--- config.mk ---
export PLATFORM = asap7
export DESIGN_NAME = regfile_writeback_queue_flat
export DESIGN_NICKNAME = d
export VERILOG_FILES = /design/src/rtl/regfile_writeback_queue_if.sv /design/src/rtl/regfile_writeback_queue.sv /design/src/flat_wrapper.sv
export SDC_FILE = /design/constraint.sdc
export NUM_CORES = 1
export LEC_CHECK = 0
export BUFFER_PORTS_ARGS = -buffer_cell BUFx2_ASAP7_75t_R
export CORE_UTILIZATION = 30
export CORNER = BC
export DETAILED_ROUTE_END_ITERATION = 10
export SLEW_MARGIN = 10
export SYNTH_ARGS = -nofsm -noshare
export SYNTH_HDL_FRONTEND = slang
export SYNTH_SLANG_ARGS = --single-unit
--- constraint.sdc ---
# times in ps, capacitances in fF
create_clock -name clk -period 330 [get_ports clk]
set_input_delay 66 -clock clk [delete_from_list [all_inputs] [get_ports clk]]
set_output_delay 66 -clock clk [all_outputs]
set_load 1 [all_outputs]
--- src/rtl/regfile_writeback_queue_if.sv ---
// Bundle of the writeback queue's request, register-file write and bypass signals.
// The slave modport is the queue itself; the master modport is whatever drives it.
interface regfile_writeback_queue_if #(
  parameter int unsigned DATA_W = 32,
  parameter int unsigned ADDR_W = 5,
  parameter int unsigned DEPTH  = 4
);
  localparam int unsigned CNT_W = $clog2(DEPTH) + 1;

  logic              ld_valid;
  logic              ld_ready;
  logic [ADDR_W-1:0] ld_reg;
  logic [DATA_W-1:0] ld_data;

  logic              alu_valid;
  logic              alu_ready;
  logic [ADDR_W-1:0] alu_reg;
  logic [DATA_W-1:0] alu_data;

  logic              wb_en;
  logic              RegWrite;
  logic [ADDR_W-1:0] write_reg;
  logic [DATA_W-1:0] write_data;

  logic [ADDR_W-1:0] byp_a_reg;
  logic              byp_a_hit;
  logic [DATA_W-1:0] byp_a_data;
  logic [ADDR_W-1:0] byp_b_reg;
  logic              byp_b_hit;
  logic [DATA_W-1:0] byp_b_data;

  logic [CNT_W-1:0]  count;
  logic              err_addr;

  modport slave (
    input  ld_valid, ld_reg, ld_data,
    output ld_ready,
    input  alu_valid, alu_reg, alu_data,
    output alu_ready,
    input  wb_en,
    output RegWrite, write_reg, write_data,
    input  byp_a_reg, byp_b_reg,
    output byp_a_hit, byp_a_data, byp_b_hit, byp_b_data,
    output count, err_addr
  );

  modport master (
    output ld_valid, ld_reg, ld_data,
    input  ld_ready,
    output alu_valid, alu_reg, alu_data,
    input  alu_ready,
    output wb_en,
    input  RegWrite, write_reg, write_data,
    output byp_a_reg, byp_b_reg,
    input  byp_a_hit, byp_a_data, byp_b_hit, byp_b_data,
    input  count, err_addr
  );
endinterface

--- src/rtl/regfile_writeback_queue.sv ---
// Writeback FIFO between the ALU/load paths and the register file write port,
// with two combinational bypass lookups returning the youngest queued value.
module regfile_writeback_queue #(
  parameter int unsigned DATA_W   = 32,
  parameter int unsigned ADDR_W   = 5,
  parameter int unsigned DEPTH    = 4,
  parameter int unsigned NUM_REGS = 8
) (
  input logic                    clk,
  input logic                    reset,
  regfile_writeback_queue_if.slave bus
);
  localparam int unsigned PTR_W = $clog2(DEPTH);
  localparam int unsigned CNT_W = PTR_W + 1;

  logic [ADDR_W-1:0] r_reg  [DEPTH];
  logic [DATA_W-1:0] r_data [DEPTH];
  logic [PTR_W-1:0]  r_rd_ptr;
  logic [PTR_W-1:0]  r_wr_ptr;
  logic [CNT_W-1:0]  r_count;
  logic              r_err_addr;

  logic              w_full;
  logic              w_empty;
  logic              w_alu_ready;
  logic              w_ld_fire;
  logic              w_alu_fire;
  logic              w_fire;
  logic [ADDR_W-1:0] w_in_reg;
  logic [DATA_W-1:0] w_in_data;
  logic              w_legal;
  logic              w_enq;
  logic              w_deq;

  assign w_full  = (r_count == CNT_W'(DEPTH));
  assign w_empty = (r_count == '0);

  // Load path has fixed priority; readies never look at their own valid.
  assign w_alu_ready = !w_full && !bus.ld_valid;
  assign w_ld_fire   = bus.ld_valid && !w_full;
  assign w_alu_fire  = bus.alu_valid && w_alu_ready;
  assign w_fire      = w_ld_fire || w_alu_fire;
  assign w_in_reg    = w_ld_fire ? bus.ld_reg  : bus.alu_reg;
  assign w_in_data   = w_ld_fire ? bus.ld_data : bus.alu_data;
  assign w_legal     = (32'(w_in_reg) < NUM_REGS);
  assign w_enq       = w_fire && w_legal;
  assign w_deq       = bus.wb_en && !w_empty;

  assign bus.ld_ready   = !w_full;
  assign bus.alu_ready  = w_alu_ready;
  assign bus.RegWrite   = w_deq;
  assign bus.write_reg  = w_empty ? '0 : r_reg[r_rd_ptr];
  assign bus.write_data = w_empty ? '0 : r_data[r_rd_ptr];
  assign bus.count      = r_count;
  assign bus.err_addr   = r_err_addr;

  // Entry storage needs no reset: occupancy is tracked solely by the pointers and count.
  always_ff @(posedge clk) begin
    if (w_enq) begin
      r_reg[r_wr_ptr]  <= w_in_reg;
      r_data[r_wr_ptr] <= w_in_data;
    end
  end

  always_ff @(posedge clk or negedge reset) begin
    if (!reset) begin
      r_rd_ptr   <= '0;
      r_wr_ptr   <= '0;
      r_count    <= '0;
      r_err_addr <= 1'b0;
    end else begin
      if (w_enq) r_wr_ptr <= r_wr_ptr + 1'b1;
      if (w_deq) r_rd_ptr <= r_rd_ptr + 1'b1;
      case ({w_enq, w_deq})
        2'b10:   r_count <= r_count + 1'b1;
        2'b01:   r_count <= r_count - 1'b1;
        default: r_count <= r_count;
      endcase
      r_err_addr <= w_fire && !w_legal;
    end
  end

  logic [PTR_W-1:0]  w_idx;
  logic              w_a_hit;
  logic [DATA_W-1:0] w_a_data;
  logic              w_b_hit;
  logic [DATA_W-1:0] w_b_data;

  // Walk oldest to youngest so the last match left standing is the youngest.
  always_comb begin
    w_idx    = '0;
    w_a_hit  = 1'b0;
    w_a_data = '0;
    w_b_hit  = 1'b0;
    w_b_data = '0;
    for (int k = 0; k < DEPTH; k++) begin
      w_idx = r_rd_ptr + PTR_W'(k);
      if (CNT_W'(k) < r_count) begin
        if (r_reg[w_idx] == bus.byp_a_reg) begin
          w_a_hit  = 1'b1;
          w_a_data = r_data[w_idx];
        end
        if (r_reg[w_idx] == bus.byp_b_reg) begin
          w_b_hit  = 1'b1;
          w_b_data = r_data[w_idx];
        end
      end
    end
  end

  assign bus.byp_a_hit  = w_a_hit;
  assign bus.byp_a_data = w_a_data;
  assign bus.byp_b_hit  = w_b_hit;
  assign bus.byp_b_data = w_b_data;

endmodule
--- src/flat_wrapper.sv ---
// flat-port wrapper written by rule: the top's interface ports become plain ports
module regfile_writeback_queue_flat 
#(
  parameter int unsigned DATA_W   = 32,
  parameter int unsigned ADDR_W   = 5,
  parameter int unsigned DEPTH    = 4,
  parameter int unsigned NUM_REGS = 8
)
  (clk, reset, bus_ld_valid, bus_ld_reg, bus_ld_data, bus_ld_ready, bus_alu_valid, bus_alu_reg, bus_alu_data, bus_alu_ready, bus_wb_en, bus_RegWrite, bus_write_reg, bus_write_data, bus_byp_a_reg, bus_byp_b_reg, bus_byp_a_hit, bus_byp_a_data, bus_byp_b_hit, bus_byp_b_data, bus_count, bus_err_addr);
  regfile_writeback_queue_if #(.DATA_W(DATA_W), .ADDR_W(ADDR_W), .DEPTH(DEPTH)) bus_i ();
  input logic clk;
  input logic reset;
  input wire logic [$bits(bus_i.ld_valid)-1:0] bus_ld_valid;
  input wire logic [$bits(bus_i.ld_reg)-1:0] bus_ld_reg;
  input wire logic [$bits(bus_i.ld_data)-1:0] bus_ld_data;
  output wire logic [$bits(bus_i.ld_ready)-1:0] bus_ld_ready;
  input wire logic [$bits(bus_i.alu_valid)-1:0] bus_alu_valid;
  input wire logic [$bits(bus_i.alu_reg)-1:0] bus_alu_reg;
  input wire logic [$bits(bus_i.alu_data)-1:0] bus_alu_data;
  output wire logic [$bits(bus_i.alu_ready)-1:0] bus_alu_ready;
  input wire logic [$bits(bus_i.wb_en)-1:0] bus_wb_en;
  output wire logic [$bits(bus_i.RegWrite)-1:0] bus_RegWrite;
  output wire logic [$bits(bus_i.write_reg)-1:0] bus_write_reg;
  output wire logic [$bits(bus_i.write_data)-1:0] bus_write_data;
  input wire logic [$bits(bus_i.byp_a_reg)-1:0] bus_byp_a_reg;
  input wire logic [$bits(bus_i.byp_b_reg)-1:0] bus_byp_b_reg;
  output wire logic [$bits(bus_i.byp_a_hit)-1:0] bus_byp_a_hit;
  output wire logic [$bits(bus_i.byp_a_data)-1:0] bus_byp_a_data;
  output wire logic [$bits(bus_i.byp_b_hit)-1:0] bus_byp_b_hit;
  output wire logic [$bits(bus_i.byp_b_data)-1:0] bus_byp_b_data;
  output wire logic [$bits(bus_i.count)-1:0] bus_count;
  output wire logic [$bits(bus_i.err_addr)-1:0] bus_err_addr;
  assign bus_i.ld_valid = bus_ld_valid;
  assign bus_i.ld_reg = bus_ld_reg;
  assign bus_i.ld_data = bus_ld_data;
  assign bus_ld_ready = bus_i.ld_ready;
  assign bus_i.alu_valid = bus_alu_valid;
  assign bus_i.alu_reg = bus_alu_reg;
  assign bus_i.alu_data = bus_alu_data;
  assign bus_alu_ready = bus_i.alu_ready;
  assign bus_i.wb_en = bus_wb_en;
  assign bus_RegWrite = bus_i.RegWrite;
  assign bus_write_reg = bus_i.write_reg;
  assign bus_write_data = bus_i.write_data;
  assign bus_i.byp_a_reg = bus_byp_a_reg;
  assign bus_i.byp_b_reg = bus_byp_b_reg;
  assign bus_byp_a_hit = bus_i.byp_a_hit;
  assign bus_byp_a_data = bus_i.byp_a_data;
  assign bus_byp_b_hit = bus_i.byp_b_hit;
  assign bus_byp_b_data = bus_i.byp_b_data;
  assign bus_count = bus_i.count;
  assign bus_err_addr = bus_i.err_addr;
  regfile_writeback_queue #(.DATA_W(DATA_W), .ADDR_W(ADDR_W), .DEPTH(DEPTH), .NUM_REGS(NUM_REGS)) u_core (.clk(clk), .reset(reset), .bus(bus_i));
endmodule
==> results of run 1 <==
[synthesized netlist by cell type, types with 4 or more instances]
cell         instances
NAND2x1            320
OA21x2             246
AO21x1             174
OA211x2            160
DFFHQNx1           148
BUFx2              142
INVx1              126
AND2x2             120
AND3x1              70
OAI22x1             64
OR3x1               51
NOR2x1              46
AOI21x1             39
AOI211x1            33
XNOR2x2             30
BUFx3               24
OAI21x1             10
DFFASRHQNx1          8
XOR2x2               8
BUFx6f               6
OR2x2                4
[area by class of cell]
class / count / area (um^2) / share of cell area (%)
Tap cell: 243 / 7.086 / 2.766
Timing Repair inverter: 1 / 0.1021 / 0.03984
Tie cell: 8 / 0.3499 / 0.1366
Inverter: 127 / 5.628 / 2.197
Multi-Input combinational cell: 1398 / 144.6 / 56.46
Clock inverter: 3 / 0.2187 / 0.08538
Sequential cell: 156 / 46.19 / 18.03
Timing Repair Buffer: 422 / 43.38 / 16.93
Clock buffer: 29 / 8.573 / 3.347
[power groups by stage]
stage               sequential [mW]  clock, mW  combinational (mW)
floorplan                      1.65          0                4.95
global placement               1.67          0                6.10
detailed placement             1.67          0                6.16
CTS                            1.65       1.09                6.28
global route                   1.68       1.12                6.99
finish                         1.66       1.09                6.74
[stage by stage]
stage	hold slack, ps	setup TNS, ps	total power [mW]
floorplan	38.86	0	6.606
global placement	46.95	-1593	7.773
detailed placement	47.61	-1750	7.838
CTS	10.06	-7027	9.026
global route	15.64	-8698	9.792
finish	17.43	-8209	9.490
[metal layers]
metal | vias to the layer above | track usage [%]
M5 | 0 | 1.551
M2 | 10300 | 20.69
M1 | 6965 | -
M4 | 152 | 2.562
M3 | 1233 | 18.52
M6 | 0 | 0
M7 | - | 0
[worst max path at each step]
stage | start | to | slack (ps) | depth (start not counted)
2_1_floorplan | u_core.r_rd_ptr[1]$_DFFE_PN0P_ | bus_byp_a_data[10] | 0.2 | 11
3_3_place_gp | u_core.r_rd_ptr[0]$_DFFE_PN0P_ | bus_byp_b_hit | -30 | 13
3_5_place_dp | u_core.r_rd_ptr[0]$_DFFE_PN0P_ | bus_byp_a_data[11] | -33 | 11
4_1_cts | u_core.r_rd_ptr[0]$_DFFE_PN0P_ | bus_byp_b_data[0] | -98 | 13
5_1_grt | u_core.r_rd_ptr[0]$_DFFE_PN0P_ | bus_byp_a_data[10] | -154 | 13
6_report | u_core.r_rd_ptr[0]$_DFFE_PN0P_ | bus_byp_a_data[10] | -157 | 13
[logic make-up after synthesis]
group,Yosys count,share of synthesized area (%)
AND/OR/NAND/NOR,624,26.43
XOR/XNOR,38,2.920
AO/OA/AOI/OAI,736,39.02
other,1,0.02096
buffers and inverters,304,9.473
flip-flops,156,22.13
[repair_timing]
item,4_1_cts,5_1_grt
endpoints found under the hold margin,8,0
resized for setup,57,123
endpoints found under the setup margin,98,95
cloned,7,23
hold buffers,1,0
pin swaps,10,47
setup buffers,8,20
==> impl_metrics.py, run 1 <==
metrics = {
    "status": {
        "status": "complete, but fails checks",
        "violations": "setup timing",
    },
    "detailed_routing": {
        "first_pass_iters": 4,
        "num_vias": 18650,
        "avgViaCountPerCell": 7.813,
        "wl_m4_um": 662,
        "highest_layer": "M5",
        "wl_m3_um": 3193,
        "wl_m2_um": 2497,
        "routed_wl_um": 6491,
        "drc": 0,
        "routedWlPerCell_um": 2.719,
        "ant_nets": 0,
        "drt-initial-drc-count": 424,
    },
    "setup_path": {
        "r2r_end": "u_core.r_data[0][21]$_DFFE_PP_",
        "crit_buf_inv": 7,
        "cp_top_family": "buffers and inverters",
        "crit_arrival_ps": 421,
        "cp-start-kind": "register",
        "cpPeakStageDelay_ps": 45,
        "timing.rr.start": "u_core.bus.count[1]$_DFFE_PN0P_",
        "rrSetupSlack_ps": -10,
        "cp_max_fo": 93,
        "crit_path_top_delay_cell": "OA21x2",
        "cp_cell_sequence": "BUFx6f > BUFx12f > BUFx4f > INVx4 > BUFx3 > BUFx24 > OA21x2 > AND2x2 > AO21x1 > NAND2x1 > AND3x1 > OAI22x1 > BUFx2",
        "crit_type": "register to primary output",
        "endpoint_kind": "primary output",
        "worstRegToRegCells": 10,
        "critPathRequiredTime_ps": 264,
    },
    "power_and_ir_drop": {
        "p_int_mw": 5.718,
        "ir_drop_v": 0.01051,
        "power_density_nw_per_um2": 37050,
        "switchingPower_mw": 3.772,
        "clkPwrFrac_pct": 11.5,
        "pwr-share-seq_pct": 17.5,
        "switching_share_pct": 39.75,
        "p_leak_nw": 180.6,
        "comb_power_share_pct": 71.0,
    },
    "timing": {
        "skew_ps": 7.346,
        "fin_crit_sh_pct": 147.7,
        "hold_viol": 0,
        "setup_viol": 102,
        "max_freq_ghz": 2.052,
        "slew_headroom_pct": 18.37,
        "rsz0062_at_grt": "yes",
        "period_needed_ps": 487.4,
        "worstMarginPinSlew_ps": 261.2,
        "setup_slack_ps": -157.4,
        "drv_slew": 0,
    },
    "place": {
        "post-place-ws_ps": -32.52,
        "portBuffers": 198,
        "placed_cells": 2301,
        "gp_congestion": 0.5708,
        "post_dp_cell_area_um2": 234.3,
        "hpwl_um": 4405,
    },
    "synthesis": {
        "yosys_warnings": 1,
        "ys.flop_type": "DFFHQNx1",
        "syn_area_um2": 208.7,
        "ys_ff_latch": 156,
        "ys_types": 40,
        "yosys-top-cells-area": "DFFHQNx1 21%, NAND2x1 13%, OA21x2 12%",
        "async_flop_share_pct": 5.128,
        "syn_area_per_cell_um2": 0.1123,
        "syn_inst": 1859,
        "seq_area_frac_synth_pct": 22.13,
        "yosys.area.top_type": "DFFHQNx1",
        "synth_top_area_share_pct": 20.68,
    },
    "clock_tree": {
        "cts_buffers": 17,
        "cts-root-buf": "BUFx8",
        "clockBufferDepth": 2,
        "clk_latency_ps": 64,
        "tritoncts": "built",
        "clk_pin_slew_ps": 11,
        "htreeDepth": 4,
        "cts_num_sinks": 156,
    },
    "final_layout": {
        "antenna_cells": 0,
        "layout-drive-gt1-share_pct": 49.72,
        "post-route-util_pct": 37.19,
        "largest_reg_flops": 128,
        "fill_cells": 3378,
        "final_cells": 2387,
        "area_growth_pct": 22.73,
        "final_common_cell": "NAND2x1",
        "final_cell_mix": "295 x NAND2x1, 246 x OA21x2, 182 x BUFx2, 174 x AO21x1, 160 x OA211x2",
        "fin_nets": 2220,
        "final_design_area_no_fill_um2": 256.2,
    },
    "die": {
        "rows": 97,
        "die_width_um": 28.38,
        "boundaryPins": 199,
        "start_util_pct": 30.30,
        "core_um2": 688.7,
        "die_h_um": 28.38,
        "die_area_um2": 805.2,
    },
    "global_routing": {
        "grt_pass1_vias": 16320,
        "grt_use_total_pct": 8.952,
        "gr-total-overflow": 0,
        "grt_max_degree": 94,
        "grt_pass1_wl_um": 9028,
    },
    "run": {
        "drv_cap": 0,
    },
    "hold_path": {
        "hold_path.class": "primary input to async pin",
    },
}
No activity file was read; power rests on OpenSTA's default activity.
==> inputs of run 2 (changes only) <==
--- a/config.mk
+++ b/config.mk
@@ -6,9 +6,13 @@
 export NUM_CORES = 1
 export LEC_CHECK = 0
 export BUFFER_PORTS_ARGS = -buffer_cell BUFx2_ASAP7_75t_R
+export CELL_PAD_IN_SITES_DETAIL_PLACEMENT = 1
+export CELL_PAD_IN_SITES_GLOBAL_PLACEMENT = 1
 export CORE_UTILIZATION = 30
 export CORNER = BC
+export CTS_CLUSTER_DIAMETER = 50
 export DETAILED_ROUTE_END_ITERATION = 10
+export PLACE_DENSITY_LB_ADDON = 0.1
 export SLEW_MARGIN = 10
 export SYNTH_ARGS = -nofsm -noshare
 export SYNTH_HDL_FRONTEND = slang
==> run 2 against run 1 <==
Compared with the run above:
- non-clock buffer count down 26
- the flow still finishes with violations (setup timing)
- highest routed layer unchanged
- setup slack improved by 35 ps
- worst hold slack got worse by 4.5 ps
- via count is 4.1% lower
- global-route usage rose by 0.70 points
- count of clock-buffer cells in the layout is 5 lower
- first-iteration DRC count decreased by 29%
- sequential share of layout area rose by 0.44 points
- final area down 2.4%
- sequential cell count stayed put
- final cell count down 1.1%
- critical endpoint is now bus_byp_a_data[30]
- maximum frequency is 7.8% higher
==> impl_metrics.py, run 2 (synthesized netlist as in run 1, its figures left out) <==
metrics = {
    "status": {
        "status": "complete, but fails checks",
        "violations": "setup timing",
    },
    "detailed_routing": {
        "routed_wl_um": 6549,
        "drc": 0,
        "ant_nets": 0,
        "avgViaCountPerCell": 7.573,
        "first_pass_iters": 4,
        "num_vias": 17880,
        "drt-initial-drc-count": 303,
        "routedWlPerCell_um": 2.774,
    },
    "clock_tree": {
        "clockBufferDepth": 2,
        "cts-root-buf": "BUFx8",
        "clk_latency_ps": 62,
        "htreeDepth": 4,
        "cts_buffers": 17,
        "clk_pin_slew_ps": 10,
        "cts_num_sinks": 156,
        "tritoncts": "built",
    },
    "final_layout": {
        "final_cell_mix": "302 x NAND2x1, 246 x OA21x2, 179 x BUFx3, 174 x AO21x1, 160 x OA211x2",
        "fin_nets": 2194,
        "largest_reg_flops": 128,
        "final_design_area_no_fill_um2": 250.1,
        "antenna_cells": 0,
        "layout-drive-gt1-share_pct": 48.77,
        "final_common_cell": "NAND2x1",
        "area_growth_pct": 19.83,
    },
    "global_routing": {
        "grt_pass1_wl_um": 9597,
        "grt_use_total_pct": 9.653,
        "gr-total-overflow": 0,
        "grt_pass1_vias": 16640,
        "grt_max_degree": 101,
    },
    "setup_path": {
        "crit_type": "register to primary output",
        "crit_arrival_ps": 386,
        "cp_max_fo": 88,
        "cp-start-kind": "register",
        "critPathRequiredTime_ps": 264,
        "endpoint_kind": "primary output",
    },
    "timing": {
        "worstMarginPinSlew_ps": 227.0,
        "fin_crit_sh_pct": 137.0,
        "setup_slack_ps": -122.2,
        "rsz0062_at_grt": "yes",
        "skew_ps": 4.818,
        "max_freq_ghz": 2.212,
        "hold_viol": 0,
        "period_needed_ps": 452.2,
        "drv_slew": 0,
        "setup_viol": 97,
        "slew_headroom_pct": 29.05,
        "setup-tns-final_ps": -8155,
    },
    "die": {
        "rows": 97,
        "die_h_um": 28.38,
        "die_area_um2": 805.2,
        "boundaryPins": 199,
        "start_util_pct": 30.30,
        "core_um2": 688.7,
        "die_width_um": 28.38,
    },
    "run": {
        "drv_cap": 0,
    },
    "power_and_ir_drop": {
        "p_leak_nw": 175.4,
        "power_density_nw_per_um2": 36410,
        "ir_drop_v": 0.007824,
    },
    "hold_path": {
        "hold_path.class": "primary input to async pin",
    },
    "place": {
        "post-place-ws_ps": -32.95,
        "portBuffers": 198,
        "hpwl_um": 4747,
        "post_dp_cell_area_um2": 236.3,
        "gp_congestion": 0.5560,
    },
}
[run 2: changes by cell type in the layout (fill, tap and decap cells not counted), moves of 3 or more]
cell     delta
BUFx2      -40
BUFx3      +36
BUFx12f    -15
NAND2x1     +7
NAND2x2     -7
BUFx24      -4
BUFx4       -4
BUFx4f      -3
[run 2: per-layer routing]
layer / wire (um) / vias up / global-route usage (%)
M7: 0 / - / 0
M4: 367 / 129 / 2.202
M2: 2883 / 10210 / 23.04
M3: 3171 / 630 / 19.72
M1: - / 6914 / -
M5: 126 / 0 / 1.766
M6: 0 / 0 / 0
[run 2: worst max-delay path, stage by stage (launching register included)]
cell	delay (ps)
DFFASRHQNx1	49
BUFx6f	20
BUFx3	16
BUFx16f	18
OA211x2	73
OA21x2	22
INVx1	7
OR3x1	11
AND3x1	19
OAI22x1	9
BUFx3	15
[run 2: final timing paths]
kind	slack, ps	endpoint	startpoint	cells after the start
max	-122	bus_byp_a_data[30]	u_core.r_rd_ptr[1]$_DFFE_PN0P_	10
min	13	u_core.r_wr_ptr[0]$_DFFE_PN0P_	reset	2
max reg2reg	43	u_core.r_data[0][15]$_DFFE_PP_	u_core.bus.count[0]$_DFFE_PN0P_	10
min reg2reg	49	u_core.r_reg[3][4]$_DFFE_PP_	u_core.r_reg[3][4]$_DFFE_PP_	2
max in group asynchronous	300	u_core.r_wr_ptr[1]$_DFFE_PN0P_	reset	2
min in group clk	36	u_core.bus.err_addr$_DFF_PN0_	bus_alu_valid	3
[run 2: layout make-up]
| class | instances | area, um^2 |
|---|---|---|
| Fill cell | 4306 | 438.6 |
| Multi-Input combinational cell | 1398 | 144.2 |
| Sequential cell | 156 | 46.19 |
| Timing Repair Buffer | 396 | 38.40 |
| Clock buffer | 24 | 7.188 |
| Tap cell | 243 | 7.086 |
| Inverter | 127 | 5.642 |
| Clock inverter | 8 | 0.9769 |
| Tie cell | 8 | 0.3499 |
| Timing Repair inverter | 1 | 0.07290 |
[run 2: report_power, final]
part           switching [mW]  internal [mW]  leakage [nW]
Sequential              0.290           1.37          22.7
Clock                   0.354          0.646          7.83
Combinational            3.05           3.39           145
[run 2: per-stage QoR]
stage | utilization, % | hold WS [ps] | std cells | power, mW
2_1_floorplan | - | 38.86 | 1866 | 6.606
3_3_place_gp | 34.31 | 49.09 | 2317 | 7.899
3_5_place_dp | 34.31 | 48.91 | 2317 | 7.942
4_1_cts | 35.89 | 7.386 | 2355 | 9.047
5_1_grt | 36.31 | 8.867 | 2361 | 9.462
6_report | 36.31 | 12.90 | 2361 | 9.108
[run 2: what timing repair did]
item,CTS,global route
gates cloned,2,3
resized for setup,83,54
hold buffers,1,0
endpoints found under the setup margin,98,98
pin swaps,17,41
endpoints found under the hold margin,8,0
setup buffers,3,4
==> inputs of run 3 (changes only) <==
--- a/config.mk
+++ b/config.mk
@@ -6,9 +6,10 @@
 export NUM_CORES = 1
 export LEC_CHECK = 0
 export BUFFER_PORTS_ARGS = -buffer_cell BUFx2_ASAP7_75t_R
+export CAP_MARGIN = 10
 export CELL_PAD_IN_SITES_DETAIL_PLACEMENT = 1
 export CELL_PAD_IN_SITES_GLOBAL_PLACEMENT = 1
-export CORE_UTILIZATION = 30
+export CORE_UTILIZATION = 44
 export CORNER = BC
 export CTS_CLUSTER_DIAMETER = 50
 export DETAILED_ROUTE_END_ITERATION = 10
==> constraint.sdc (replaced) <==
# times in ps, capacitances in fF
create_clock -name clk -period 576 [get_ports clk]
set_input_delay 115.2 -clock clk [delete_from_list [all_inputs] [get_ports clk]]
set_output_delay 115.2 -clock clk [all_outputs]
set_load 1 [all_outputs]
==> run 3 against run 2 <==
Compared with the run above:
- the flow now finishes without violations
- via count fell by 4.0%
- wire length down 12%
- final cell count shrank 10%
- combinational power decreased by 49%
- clock skew down 0.16 ps
- sequential cell count unchanged
- final area decreased by 9.2%
- power is 47% lower
- sequential share of layout area is 1.9 points higher
- count of clock-buffer cells in the layout is 5 higher
- critical endpoint is now bus_byp_b_data[21]
- largest cell class unchanged
- highest routed layer unchanged
==> impl_metrics.py, run 3 (synthesized netlist as in run 1, its figures left out) <==
metrics = {
    "final_layout": {
        "final_cell_mix": "320 x NAND2x1, 246 x OA21x2, 200 x BUFx2, 174 x AO21x1, 160 x OA211x2",
        "final_cells": 2118,
        "antenna_cells": 0,
        "final_common_cell": "NAND2x1",
        "fill_cells": 3398,
        "fin_nets": 2034,
        "final_design_area_no_fill_um2": 227.0,
        "area_growth_pct": 8.753,
        "layout-drive-gt1-share_pct": 43.46,
        "largest_reg_flops": 128,
    },
    "timing": {
        "rsz0062_at_grt": "no",
        "hold_viol": 0,
        "setup-tns-final_ps": 0,
        "worstMarginPinSlew_ps": 273.2,
        "slew_headroom_pct": 14.63,
        "fin_crit_sh_pct": 98.67,
        "drv_slew": 0,
        "max_freq_ghz": 1.760,
        "period_needed_ps": 568.3,
        "setup_slack_ps": 7.671,
        "setup_viol": 0,
        "skew_ps": 4.657,
        "holdWs_ps": 42.44,
    },
    "detailed_routing": {
        "drc": 0,
        "first_pass_iters": 4,
        "drt-initial-drc-count": 298,
        "routed_wl_um": 5791,
        "avgViaCountPerCell": 8.106,
        "wl_m3_um": 2896,
        "wl_m2_um": 2298,
        "wl_m4_um": 441,
        "ant_nets": 0,
        "num_vias": 17170,
        "routedWlPerCell_um": 2.734,
    },
    "die": {
        "rows": 80,
        "die_width_um": 23.78,
        "die_h_um": 23.78,
        "die_area_um2": 565.4,
        "core_um2": 468.9,
        "boundaryPins": 199,
        "start_util_pct": 44.51,
    },
    "power_and_ir_drop": {
        "comb_power_share_pct": 67.6,
        "clkPwrFrac_pct": 12.6,
        "p_int_mw": 2.856,
        "power_density_nw_per_um2": 21340,
        "switching_share_pct": 41.03,
        "switchingPower_mw": 1.987,
        "p_leak_nw": 149.4,
        "ir_drop_v": 0.006809,
        "pwr-share-seq_pct": 19.8,
    },
    "setup_path": {
        "r2r_end": "u_core.r_data[3][4]$_DFFE_PP_",
        "crit_path_top_delay_cell": "DFFASRHQNx1",
        "cp_max_fo": 58,
        "worstRegToRegCells": 8,
        "critPathRequiredTime_ps": 461,
        "endpoint_kind": "primary output",
        "rrSetupSlack_ps": 195,
        "cp_cell_sequence": "BUFx6f > AND2x2 > AOI21x1 > AO21x1 > XOR2x2 > OR4x1 > NOR2x2 > BUFx6f > AO21x1 > OAI22x1 > BUFx2",
        "cpPeakStageDelay_ps": 63,
        "crit_type": "register to primary output",
        "crit_arrival_ps": 453,
        "timing.rr.start": "u_core.bus.count[0]$_DFFE_PN0P_",
        "startpoint": "u_core.r_rd_ptr[0]$_DFFE_PN0P_",
        "cp-start-kind": "register",
        "cp_top_family": "simple AND/OR/NAND/NOR gates",
        "crit_buf_inv": 3,
    },
    "clock_tree": {
        "cts_num_sinks": 156,
        "tritoncts": "built",
        "htreeDepth": 4,
        "clockBufferDepth": 2,
        "post_cts_resized": 0,
        "cts_hold_buf": 0,
        "clk_pin_slew_ps": 10,
        "clk_latency_ps": 60,
        "cts_setup_buffers": 0,
        "cts-root-buf": "BUFx8",
        "cts_buffers": 17,
    },
    "place": {
        "post_dp_cell_area_um2": 217.9,
        "portBuffers": 198,
        "hpwl_um": 3879,
        "gp_congestion": 0.5714,
        "placed_cells": 2081,
        "post-place-ws_ps": 88.82,
    },
    "global_routing": {
        "grt_pass1_vias": 16040,
        "grt_use_total_pct": 12.18,
        "grt_max_degree": 157,
        "gr-total-overflow": 0,
        "grt_pass1_wl_um": 8748,
    },
    "hold_path": {
        "hold_path.class": "register to register",
        "min_path_cells": 1,
        "worstHoldStart": "u_core.r_reg[1][4]$_DFFE_PP_",
        "min_to": "u_core.r_reg[1][4]$_DFFE_PP_",
    },
    "run": {
        "drv_cap": 0,
    },
    "status": {
        "status": "finished clean",
    },
}
[run 3: worst max-delay path by stage]
stage | end | slack, ps | cells past startpoint
2_1_floorplan | bus_byp_b_data[22] | 158 | 10
3_3_place_gp | bus_byp_b_data[28] | 91 | 11
3_5_place_dp | bus_byp_a_data[12] | 89 | 11
4_1_cts | bus_byp_a_data[12] | 21 | 11
5_1_grt | bus_byp_b_data[21] | 2 | 11
6_report | bus_byp_b_data[21] | 8 | 11
[run 3: power by group through the flow]
stage / Combinational [mW] / Clock [mW] / Sequential (mW)
finish: 3.27 / 0.612 / 0.959
global route: 3.42 / 0.629 / 0.972
CTS: 3.25 / 0.616 / 0.962
detailed placement: 3.24 / 0 / 0.974
global placement: 3.21 / 0 / 0.973
floorplan: 2.84 / 0 / 0.947
[run 3: cell type report]
type,count,area [um^2],area share [%]
clock buffer,29,8.369,3.687
tap,160,4.666,2.056
multi-input combinational,1398,143.0,63.00
clock inverter,3,0.2479,0.1092
timing repair buffer,237,18.55,8.171
tie,8,0.3499,0.1542
inverter,127,5.613,2.473
sequential,156,46.19,20.35
[run 3: worst reg2reg max path: stages (launching register included)]
cell,delay (ps)
DFFASRHQNx1,66
INVx1,16
OR3x1,33
NAND2x2,52
OAI21x1,24
AND3x2,42
NAND2x1,76
BUFx6f,34
OA21x2,29
[run 3: routing by layer]
metal	part of all wire (%)	global-route usage, %
M2	40	28.25
M7	0	0
M4	7.6	2.310
M6	0	0
M5	2.7	2.538
M3	50	25.82
[run 3: stage by stage]
stage               util (%)  power (mW)
global placement       46.48       4.186
global route           48.41       5.017
CTS                    48.31       4.828
detailed placement     46.48       4.213
finish                 48.41       4.844
floorplan                  -       3.785
